`src/rtl/wordcell_pkg.sv`:
```
// Shared types and constants for the Wordcell latch-bank controller.
package wordcell_pkg;
  typedef enum logic [2:0] {IDLE, SETUP, STROBE, HOLD, RESP} state_t;

  localparam logic OP_WRITE   = 1'b1;
  localparam logic OP_READ    = 1'b0;
  localparam int   DEF_WORDS  = 8;
  localparam int   DEF_DATA_W = 8;
  // Strobe down-counter width; covers STROBE_CYC up to 15.
  localparam int   CNT_W      = 4;
endpackage

```
`src/rtl/wordcell_mem_ctrl_rr_arb2.sv`:
```
// Two-requester round-robin arbiter; on a tie the requester not granted last wins.
module rr_arb2 (
  input  logic       clk,
  input  logic       rst_n,
  input  logic [1:0] valid,
  input  logic       upd_en,
  output logic [1:0] grant
);
  logic last_grant;

  always_comb begin
    grant = valid;
    if (valid == 2'b11) grant = last_grant ? 2'b01 : 2'b10;
  end

  always_ff @(posedge clk) begin
    if (!rst_n)                   last_grant <= 1'b1;
    else if (upd_en && |grant)    last_grant <= grant[1];
  end
endmodule

```
`src/rtl/wordcell_mem_ctrl.sv`:
```
// Sequences arbitrated requests into setup / select-strobe / hold accesses of a latch bank.
module wordcell_mem_ctrl
  import wordcell_pkg::*;
#(
  parameter int WORDS      = DEF_WORDS,
  parameter int ADDR_W     = 3,
  parameter int DATA_W     = DEF_DATA_W,
  parameter int STROBE_CYC = 2
) (
  input  logic                    clk,
  input  logic                    rst_n,
  input  logic                    req0_valid,
  output logic                    req0_ready,
  input  logic                    req0_we,
  input  logic [ADDR_W-1:0]       req0_addr,
  input  logic [DATA_W-1:0]       req0_wdata,
  input  logic                    req1_valid,
  output logic                    req1_ready,
  input  logic                    req1_we,
  input  logic [ADDR_W-1:0]       req1_addr,
  input  logic [DATA_W-1:0]       req1_wdata,
  output logic                    rsp0_valid,
  output logic                    rsp1_valid,
  output logic [DATA_W-1:0]       rsp_rdata,
  output logic                    rsp_err,
  output logic                    mem_op,
  output logic [WORDS-1:0]        mem_sel,
  output logic [DATA_W-1:0]       mem_in_bus,
  input  logic [WORDS*DATA_W-1:0] mem_out_flat,
  output logic                    busy
);
  typedef struct packed {
    logic              we;
    logic              own;
    logic [ADDR_W-1:0] addr;
    logic [DATA_W-1:0] wdata;
  } req_t;

  state_t           state, state_nxt;
  req_t             req_q, req_in;
  logic [CNT_W-1:0] cnt;
  logic             err_q, accept, in_range, drive;
  logic [DATA_W-1:0] rdata_q, rd_word;
  logic [1:0]       req_valid, grant;

  assign req_valid = {req1_valid, req0_valid};
  assign accept    = rst_n && (state == IDLE) && |req_valid;
  assign req0_ready = accept && grant[0];
  assign req1_ready = accept && grant[1];
  assign req_in = grant[1] ? {req1_we, 1'b1, req1_addr, req1_wdata}
                           : {req0_we, 1'b0, req0_addr, req0_wdata};
  // Extra bit so WORDS == 2**ADDR_W does not wrap to zero.
  assign in_range = {1'b0, req_q.addr} < (ADDR_W+1)'(WORDS);

  rr_arb2 u_arb (
    .clk    (clk),
    .rst_n  (rst_n),
    .valid  (req_valid),
    .upd_en (accept),
    .grant  (grant)
  );

  always_comb begin
    rd_word = '0;
    mem_sel = '0;
    for (int k = 0; k < WORDS; k++) begin
      if (req_q.addr == ADDR_W'(k)) rd_word = mem_out_flat[k*DATA_W +: DATA_W];
      mem_sel[k] = (state == STROBE) && (req_q.addr == ADDR_W'(k));
    end
  end

  always_comb begin
    state_nxt  = state;
    drive      = (state == SETUP) || (state == STROBE) || (state == HOLD);
    mem_op     = OP_READ;
    mem_in_bus = '0;
    busy       = (state != IDLE);
    rsp0_valid = 1'b0;
    rsp1_valid = 1'b0;
    rsp_rdata  = '0;
    rsp_err    = 1'b0;
    // op and bus are held across SETUP..HOLD so they never move while a select is high
    if (drive) begin
      mem_op = req_q.we;
      if (req_q.we == OP_WRITE) mem_in_bus = req_q.wdata;
    end
    case (state)
      IDLE:    if (accept) state_nxt = SETUP;
      SETUP:   state_nxt = STROBE;
      STROBE:  if (cnt == '0) state_nxt = HOLD;
      HOLD:    state_nxt = RESP;
      RESP: begin
        state_nxt  = IDLE;
        rsp0_valid = !req_q.own;
        rsp1_valid = req_q.own;
        rsp_rdata  = rdata_q;
        rsp_err    = err_q;
      end
      default: state_nxt = IDLE;
    endcase
  end

  always_ff @(posedge clk) begin
    if (!rst_n) begin
      state   <= IDLE;
      req_q   <= '0;
      cnt     <= '0;
      err_q   <= 1'b0;
      rdata_q <= '0;
    end else begin
      state <= state_nxt;
      case (state)
        IDLE: if (accept) begin
          req_q   <= req_in;
          err_q   <= 1'b0;
          rdata_q <= '0;
        end
        SETUP: cnt <= CNT_W'(STROBE_CYC - 1);
        STROBE: begin
          err_q <= !in_range;
          if (cnt != '0) cnt <= cnt - 1'b1;
          else if (req_q.we == OP_READ && in_range) rdata_q <= rd_word;
        end
        default: ;
      endcase
    end
  end
endmodule
```
`config.mk`:
```
export PLATFORM = asap7
export DESIGN_NAME = wordcell_mem_ctrl
export DESIGN_NICKNAME = d
export VERILOG_FILES = /design/src/rtl/wordcell_pkg.sv /design/src/rtl/wordcell_mem_ctrl_rr_arb2.sv /design/src/rtl/wordcell_mem_ctrl.sv
export SDC_FILE = /design/constraint.sdc
export NUM_CORES = 1
export LEC_CHECK = 0
export BUFFER_PORTS_ARGS = -buffer_cell BUFx2_ASAP7_75t_R
export CAP_MARGIN = 25
export CELL_PAD_IN_SITES_DETAIL_PLACEMENT = 0
export CELL_PAD_IN_SITES_GLOBAL_PLACEMENT = 1
export CORE_ASPECT_RATIO = 0.8
export CORE_MARGIN = 1
export CORE_UTILIZATION = 30
export CORNER = WC
export CTS_CLUSTER_DIAMETER = 20
export CTS_CLUSTER_SIZE = 14
export DETAILED_ROUTE_END_ITERATION = 10
export PLACE_DENSITY = 0.75
export SLEW_MARGIN = 20
export SYNTH_ARGS = -nofsm -noshare
export SYNTH_HDL_FRONTEND = slang
export SYNTH_SLANG_ARGS = --single-unit
```
`constraint.sdc`:
```
# times in ps, capacitances in fF
create_clock -name clk -period 930 [get_ports clk]
set_input_delay 186 -clock clk [delete_from_list [all_inputs] [get_ports clk]]
set_output_delay 186 -clock clk [all_outputs]
set_load 2 [all_outputs]
```
==> out/qor.txt, run 1 <==
Num CTS Buffers: 5
Number of hold buffers added after cts: 0
Drt pass-1 iters: 3
Sequential area share after synthesis: 0.255
Max Cap Viol: 0
Crit end category: output port
WP data arrival: 457 ps
Routed wire length per instance: 2.05 microns
Clock root cell: BUFx4
Setup Skew: 5.88 ps
CTS tree: built
Synth area leaders: DFFHQNx1 25%, AND2x2 7.9%, AO21x1 7.6%, AO32x1 6.3%, BUFx6f 6.2%
VDD IR max: 518 uV
Total Routing Usage GR: 0.0691
Final Hold Violating Endpoints: 0
Most used DFF post-synth: DFFHQNx1
Setup TNS: 0 ps
GPL Wtd Cong: 0.596
XOR/XNOR Fraction of Synth Area: 0
Largest net degree at the start of global routing: 25
Post-CTS setup buffer count: 0
GRT overflow: 0
Setup crit start: req_q[10]
Detailed placer's ending HPWL: 748 microns
Core Util, Final: 0.382
CP Launch Type: flip-flop
DRC: 0
Total power: 0.0000953 W
Post-synth cell types: 32
Hold WS: 86.3 ps
Final Max Tran Viols: 0
P&R area growth vs syn: 23.7%
Worst-Skew Late Latency: 79 ps
Critical Path Fanout Max: 20
Total core area: 108 sq um
Row cnt: 34
Port bufs: 121
Longest Clk Path Bufs: 2
RSZ-0062 raised after global routing: false
Pwr Density: 2320 nW/um^2
Clock slew at reported path FFs: 31 ps
Initial Util: 0.308
CTS-repair resized insts: 0
Area after DPL: 40.1 sq um
Worst R2R Start: req_q[10]
Syn nets: 372
Post-synthesis adder-cell area fraction: 0
Compound-Gate Fraction of Synth Area: 0.336
Fin crit share: 0.691
Ant diodes: 0
Die footprint: 157 sq um
Post-route ant nets: 0
Biggest area consumer among synthesized cells: DFFHQNx1
Commonest cells in the netlist: 30 x AND2x2, 29 x AO21x1, 29 x DFFHQNx1
Most frequent cell after synthesis: AND2x2
Num ports: 123
Final net count: 465
Min-delay src: rdata_q[7]
Measured slew at the worst slew-check pin: 212 ps
Simple-gate share of the synthesized area: 0.261
Syn Area/Cell: 0.118 sq um
Share of post-route cells with drive strength above 1: 0.559
Chip Width: 13.8 microns
Synthesized area: 33.2 sq um
Min Tclk post-route: 643 ps
Global-route wire length before repair: 1.40 mm
Post-Route WL: 908 microns
Via density per instance: 6.71
Top-area cell type share of the netlist area: 0.255
CTS Sinks: 29
Slew margin rel.: 0.338
Setup Viol. Count Final: 0
Vias in the first global route: 2851
Outcome: completed
Hold/Removal Path Class: reg -> reg
Static Leakage: 528 nW
Vias post-DR: 2964
Async set-reset flop share out of synthesis: 0
Largest family of logic cells by synthesized area: compound AO/OA/AOI/OAI gates
Post-Layout Inst Area: 41.0 sq um
Die height: 11.4 microns
Fmax: 1560 MHz
#FFs+latches synth: 29
Htree depth: 2
DRT iter0 DRCs: 50
Cells after synthesis: 280
Ys Warns: 1
Worst Setup Path Type: reg -> out
Worst endpoint required time: 744 ps
[path summary, 6_finish.rpt]
path,to,slack [ps],cells after the start
max,mem_sel[6],287,3
min,rdata_q[7],86,1
max reg2reg,rdata_q[2],434,5
min reg2reg,rdata_q[7],86,1
[registers in the layout (all words and copies together), names as in the netlist]
| register | count |
|---|---|
| u_arb.last_grant | 1 |
| state | 3 |
| cnt | 4 |
| rdata_q | 8 |
| req_q | 13 |
[worst max-delay path, cell delays in order (launching register included)]
cell and delay [ps]:
DFFHQNx1 158, INVx1 118, AND4x1 66, BUFx2 34
[metal layers]
layer  vias to the layer above  wire length, microns  GRT usage
M1                        1168                     -          -
M4                         106                    92     0.0304
M3                         232                   363      0.113
M2                        1458                   341      0.149
M5                           0                   111     0.0522
M7                           -                     0          0
M6                           0                     0          0
[power breakdown]
group	switching [W]	total [W]	internal, W
Clock	0.0000107	0.0000238	0.0000132
Combinational	0.0000154	0.0000344	0.0000186
Sequential	0.00000361	0.0000370	0.0000333
Total	0.0000296	0.0000953	0.0000651
[metrics by stage]
stage          setup slack, ps  std cells
2_1_floorplan              418        280
3_3_place_gp               296        434
3_5_place_dp               293        434
4_1_cts                    290        442
5_1_grt                    273        442
6_report                   287        442
[layout make-up]
type / count / area [sq um]
clock buffer: 7 / 0.831
clock inverter: 1 / 0.102
tap: 68 / 1.98
tie: 1 / 0.0437
multi-input combinational: 193 / 19.8
sequential: 29 / 8.46
inverter: 22 / 1.01
timing repair buffer: 121 / 8.82
fill: 574 / 66.5
[cell families after synthesis]
kind of cell | count (synthesis)
AOI/OAI and AO/OA | 98
buffers and inverters | 57
other | 1
DFF | 29
and+or+nand+nor | 95
[placed cells by master, fill, tap and decap left out, types with 3 or more instances in the layout]
cell type / count
DFFHQNx1: 29
AO221x1: 5
OA21x2: 14
INVx1: 20
OR2x2: 5
NAND2x1: 13
AO32x1: 18
BUFx2: 121
OA31x2: 3
AND4x1: 4
BUFx4: 5
OA211x2: 15
NOR2x1: 20
AO21x1: 29
OR3x1: 5
AO22x2: 7
AND3x1: 13
AND2x2: 30
(Power assumes the default switching activity.)
==> run 2: changes to the inputs <==
Settings changed: PLACE_DENSITY 0.75 to 0.77.
Clock period 930 ps to 590 ps, I/O delays scaled along.
==> out/qor.txt, run 2 (synthesis results as in run 1) <==
Outcome: completed
Largest Register: req_q
Most Crowded Layer GR: M2
Final Max Tran Viols: 0 (unchanged)
CTS Sinks: 29 (unchanged)
Detailed placer's ending HPWL: 733 microns (-1.9%)
Static Leakage: 532 nW (+0.68%)
Final Hold Violating Endpoints: 0 (unchanged)
GPL Wtd Cong: 0.600 (+0.72%)
Hold/Removal Path Class: in -> reg
Setup Viol. Count Final: 0 (unchanged)
Worst endpoint required time: 472 ps (-272 ps)
Post-route ant nets: 0 (unchanged)
Final net count: 467 (+0.43%)
DRT iter0 DRCs: 75 (+50%)
Area after DPL: 40.3 sq um (+0.36%)
Slew margin rel.: 0.500 (+0.162)
Fin crit share: 0.908
Setup crit start: req_q[9]
Die footprint: 157 sq um (unchanged)
P&R area growth vs syn: 24.4%
Setup Skew: 4.86 ps (-1.02 ps)
CP Cell Sequence: INVx3 -> AND3x1 -> AND2x2 -> BUFx2
Post-Layout Inst Area: 41.2 sq um (+0.50%)
RSZ-0062 raised after global routing: false
R2R depth: 5 (unchanged)
M3 GRT Util: 0.121 (+0.00810)
WP buf/inv: 2 (unchanged)
Total core area: 108 sq um (unchanged)
CTS tree: built
Longest Clk Path Bufs: 2 (unchanged)
CP delay by family, top: simple AND/OR/NAND/NOR gates
Crit end category: output port
WP data arrival: 417 ps (-39 ps)
WL M3: 371 microns (+2.2%)
Slowest Stage Delay on Critical Path: 126 ps (-31 ps)
Clock root cell: BUFx4
Pre-CTS setup slack: 143 ps (-150 ps)
WL M4: 91 microns (-1.1%)
Vias post-DR: 2975 (+0.37%)
Share of post-route cells with drive strength above 1: 0.561 (+0.00235)
Min-delay src: mem_out_flat[63]
Flop-to-flop setup slack: 166 ps (-267 ps)
Ant diodes: 0 (unchanged)
Hold WS: 76.2 ps (-10.1 ps)
Worst R2R Start: req_q[8]
Max reg flops: 13 (unchanged)
Htree depth: 2 (unchanged)
Max Cap Viol: 0 (unchanged)
Largest net degree at the start of global routing: 24 (-4.0%)
Commonest cells after routing, fill and taps aside: 124 x BUFx2, 30 x AND2x2, 29 x AO21x1, 29 x DFFHQNx1
Num CTS Buffers: 5 (unchanged)
Routed wire length per instance: 2.04 microns (-0.56%)
Chip Width: 13.8 microns (unchanged)
Global-route wire length before repair: 1.42 mm (+1.3%)
Clock slew at reported path FFs: 29 ps (-2 ps)
Total Routing Usage GR: 0.0701 (+0.00101)
Worst-Skew Late Latency: 78 ps (about the same)
GRT M2 Usage: 0.154 (+0.00431)
DRC: 0 (unchanged)
Die height: 11.4 microns (unchanged)
M4 Usage GRT: 0.0264 (-0.00398)
Hold path endpoint: rdata_q[7]
Biggest regs: req_q: 13 flops, rdata_q: 8 flops, cnt: 4 flops
VDD IR max: 1080 uV (+110%)
Port bufs: 121 (unchanged)
CP Launch Type: flip-flop
Post-CTS setup buffer count: 0 (unchanged)
Pwr Density: 3710 nW/um^2 (+60%)
Vias in the first global route: 2922 (+2.5%)
CP max stage cell: DFFHQNx1
Wl on M2: 345 microns (+1.2%)
Critical Path Fanout Max: 13 (-35%)
Worst Setup Path Type: reg -> out
Fmax: 1870 MHz
Row cnt: 34 (unchanged)
Commonest non-fill, non-tap cell in the layout: BUFx2
CTS-repair resized insts: 0 (unchanged)
Post-Route WL: 907 microns (-0.11%)
Via density per instance: 6.70 (about the same)
Drt pass-1 iters: 4 (+1)
Min Tclk post-route: 535 ps
Measured slew at the worst slew-check pin: 160 ps (-51.8 ps)
WHS Path Cells: 3 (+2)
Worst Slack Setup Final: 54.5 ps (-233 ps)
GRT overflow: 0 (unchanged)
Num ports: 123 (unchanged)
Worst R2R End: rdata_q[3]
Initial Util: 0.308 (unchanged)
Number of hold buffers added after cts: 0 (unchanged)
Setup TNS: 0 ps (unchanged)
# fillers: 544 (-5.2%)
==> run 2: how the worst max path moves through the flow <==
stage / endpoint / slack (ps) / cells after the start
after global routing: mem_sel[2] / 36 / 4
after CTS: mem_in_bus[7] / 58 / 4
final: mem_sel[2] / 55 / 4
after floorplan: mem_sel[6] / 196 / 4
after global placement: req0_ready / 144 / 4
after detailed placement: req0_ready / 143 / 4
==> run 2: power breakdown <==
part           leakage, nW  switching (W)  total [W]  internal (W)
combinational          436      0.0000250  0.0000550     0.0000295
sequential            77.8     0.00000519  0.0000578     0.0000526
clock                 17.7      0.0000160  0.0000403     0.0000243
total                  532      0.0000462   0.000153      0.000106
==> run 2: worst register-to-register path, delay by kind of cell, from the launching register on <==
family,cells,stage delay [ps]
AND/OR/NAND/NOR,1,82
buffers and inverters,1,54
flip-flops,1,124
AO/OA/AOI/OAI,3,147
==> run 2: final cells by class <==
type	instances	area [sq um]	area share
timing repair buffer	123	8.97	0.217
clock buffer	8	0.991	0.0240
tap	68	1.98	0.0481
sequential	29	8.46	0.205
multi-input combinational	193	19.8	0.480
tie	1	0.0437	0.00106
inverter	22	1.01	0.0244
==> run 2: through the flow <==
step,power [W],cells,util
after floorplan,0.000109,280,-
after global placement,0.000114,436,0.374
after detailed placement,0.000114,436,0.374
after CTS,0.000154,444,0.383
after global routing,0.000158,444,0.383
final,0.000153,444,0.383
==> run 2: per-layer routing <==
layer  share of wire  vias up
M1                 -     1172
M5              0.11        3
M6                 0        0
M4              0.10       97
M7                 0        -
M3              0.41      237
M2              0.38     1466
==> run 3: changes to the inputs <==
Settings changed: PLACE_DENSITY 0.77 to 0.75.
Clock period 590 ps to 640 ps, I/O delays scaled along.
==> out/qor.txt, run 3 (synthesis results as in run 1) <==
Min Tclk post-route: 548 ps
Pwr Density: 3370 nW/um^2 (-9.3%)
Hold WS: 85.8 ps (+9.54 ps)
Outcome: completed
Worst Setup Path Type: reg -> out
Die footprint: 157 sq um (unchanged)
Post-CTS setup buffer count: 0 (unchanged)
DRC: 0 (unchanged)
Chip Width: 13.8 microns (unchanged)
Longest Clk Path Bufs: 2 (unchanged)
Wl on M2: 349 microns (+1.2%)
Finished Layout Cells: 444 (unchanged)
Die height: 11.4 microns (unchanged)
Row cnt: 34 (unchanged)
DRT iter0 DRCs: 74 (-1.3%)
Fmax: 1830 MHz
Fin crit share: 0.856
Number of hold buffers added after cts: 0 (unchanged)
Setup TNS: 0 ps (unchanged)
Clock root cell: BUFx4
Max reg flops: 13 (unchanged)
CTS-repair resized insts: 0 (unchanged)
Ant diodes: 0 (unchanged)
Post-Route WL: 897 microns (-1.1%)
Final Hold Violating Endpoints: 0 (unchanged)
Highest metal used: M5
Routed wire length per instance: 2.02 microns (-1.1%)
WL M4: 77 microns (-15%)
Num ports: 123 (unchanged)
Worst endpoint required time: 512 ps (+40 ps)
GPL Wtd Cong: 0.583 (-2.8%)
Max Cap Viol: 0 (unchanged)
Total Routing Usage GR: 0.0684 (-0.00173)
Total core area: 108 sq um (unchanged)
WP data arrival: 420 ps (+2 ps)
CTS Sinks: 29 (unchanged)
Num CTS Buffers: 5 (unchanged)
GRT overflow: 0 (unchanged)
Worst-Skew Late Latency: 78 ps (about the same)
Setup Skew: 5.22 ps (+0.355 ps)
Commonest cells after routing, fill and taps aside: 123 x BUFx2, 30 x AND2x2, 29 x AO21x1, 29 x DFFHQNx1
Biggest regs: req_q: 13 flops, rdata_q: 8 flops, cnt: 4 flops
Final Max Tran Viols: 0 (unchanged)
Global-route wire length before repair: 1.39 mm (-1.9%)
Final net count: 467 (unchanged)
Drt pass-1 iters: 4 (unchanged)
CP Launch Type: flip-flop
P&R area growth vs syn: 24.2%
Slew margin rel.: 0.511 (+0.0109)
Crit end category: output port
Total power: 0.000139 W (-9.5%)
Via density per instance: 6.70 (about the same)
Clock slew at reported path FFs: 31 ps (+3 ps)
Port bufs: 121 (unchanged)
VDD IR max: 992 uV (-8.0%)
Detailed placer's ending HPWL: 733 microns (about the same)
Static Leakage: 530 nW (-0.29%)
Htree depth: 2 (unchanged)
Critical Path Fanout Max: 13 (unchanged)
Commonest non-fill, non-tap cell in the layout: BUFx2
Hold/Removal Path Class: reg -> reg
Largest net degree at the start of global routing: 24 (unchanged)
WL M3: 369 microns (-0.54%)
DP Cell Count: 436 (unchanged)
Initial Util: 0.308 (unchanged)
Vias in the first global route: 2971 (+1.7%)
Post-route ant nets: 0 (unchanged)
Setup Viol. Count Final: 0 (unchanged)
RSZ-0062 raised after global routing: false
Measured slew at the worst slew-check pin: 157 ps (-3.47 ps)
Largest Register: req_q
CTS tree: built
Vias post-DR: 2974 (-0.034%)
Share of post-route cells with drive strength above 1: 0.561 (unchanged)
[run 3: cell types whose count changed in the layout (fill, tap and decap cells not counted)]
cell | previous run | this run
BUFx10 | 2 | 1
BUFx2 | 124 | 123
BUFx4f | 0 | 1
INVx5 | 0 | 1
[run 3: path summary, 6_finish.rpt]
| check | depth (start not counted) | from | slack (ps) | to |
|---|---|---|---|---|
| max reg2reg | 5 | req_q[10] | 200 | rdata_q[2] |
| min | 1 | rdata_q[7] | 86 | rdata_q[7] |
| max | 4 | req_q[9] | 92 | mem_sel[2] |
| min reg2reg | 1 | rdata_q[7] | 86 | rdata_q[7] |
[run 3: layout make-up]
cell class | count | area, sq um
Clock inverter | 1 | 0.102
Multi-Input combinational cell | 193 | 19.8
Inverter | 22 | 1.01
Fill cell | 543 | 66.4
Clock buffer | 7 | 0.831
Timing Repair Buffer | 123 | 8.97
Sequential cell | 29 | 8.46
Tap cell | 68 | 1.98
Tie cell | 1 | 0.0437
[run 3: per-layer routing]
layer,vias to the layer above,track usage
M1,1172,-
M2,1469,0.151
M3,230,0.116
M4,103,0.0261
M5,0,0.0472
M6,0,0
M7,-,0
[run 3: per-stage QoR]
| stage | cell area (sq um) | util | setup WS (ps) |
|---|---|---|---|
| floorplan | 33.2 | - | 236 |
| global placement | 40.3 | 0.374 | 176 |
| detailed placement | 40.3 | 0.374 | 177 |
| CTS | 41.2 | 0.383 | 94.0 |
| global route | 41.2 | 0.383 | 74.7 |
| finish | 41.2 | 0.383 | 92.2 |
[run 3: report_power, final]
part | switching (W) | internal [W] | total (W)
Sequential | 0.00000489 | 0.0000484 | 0.0000534
Clock | 0.0000157 | 0.0000191 | 0.0000348
Combinational | 0.0000227 | 0.0000272 | 0.0000504
[run 3: critical path: stages (launching register included)]
cell and delay [ps]:
DFFHQNx1 128, INVx3 52, AND3x1 81, AND2x2 47, BUFx2 31
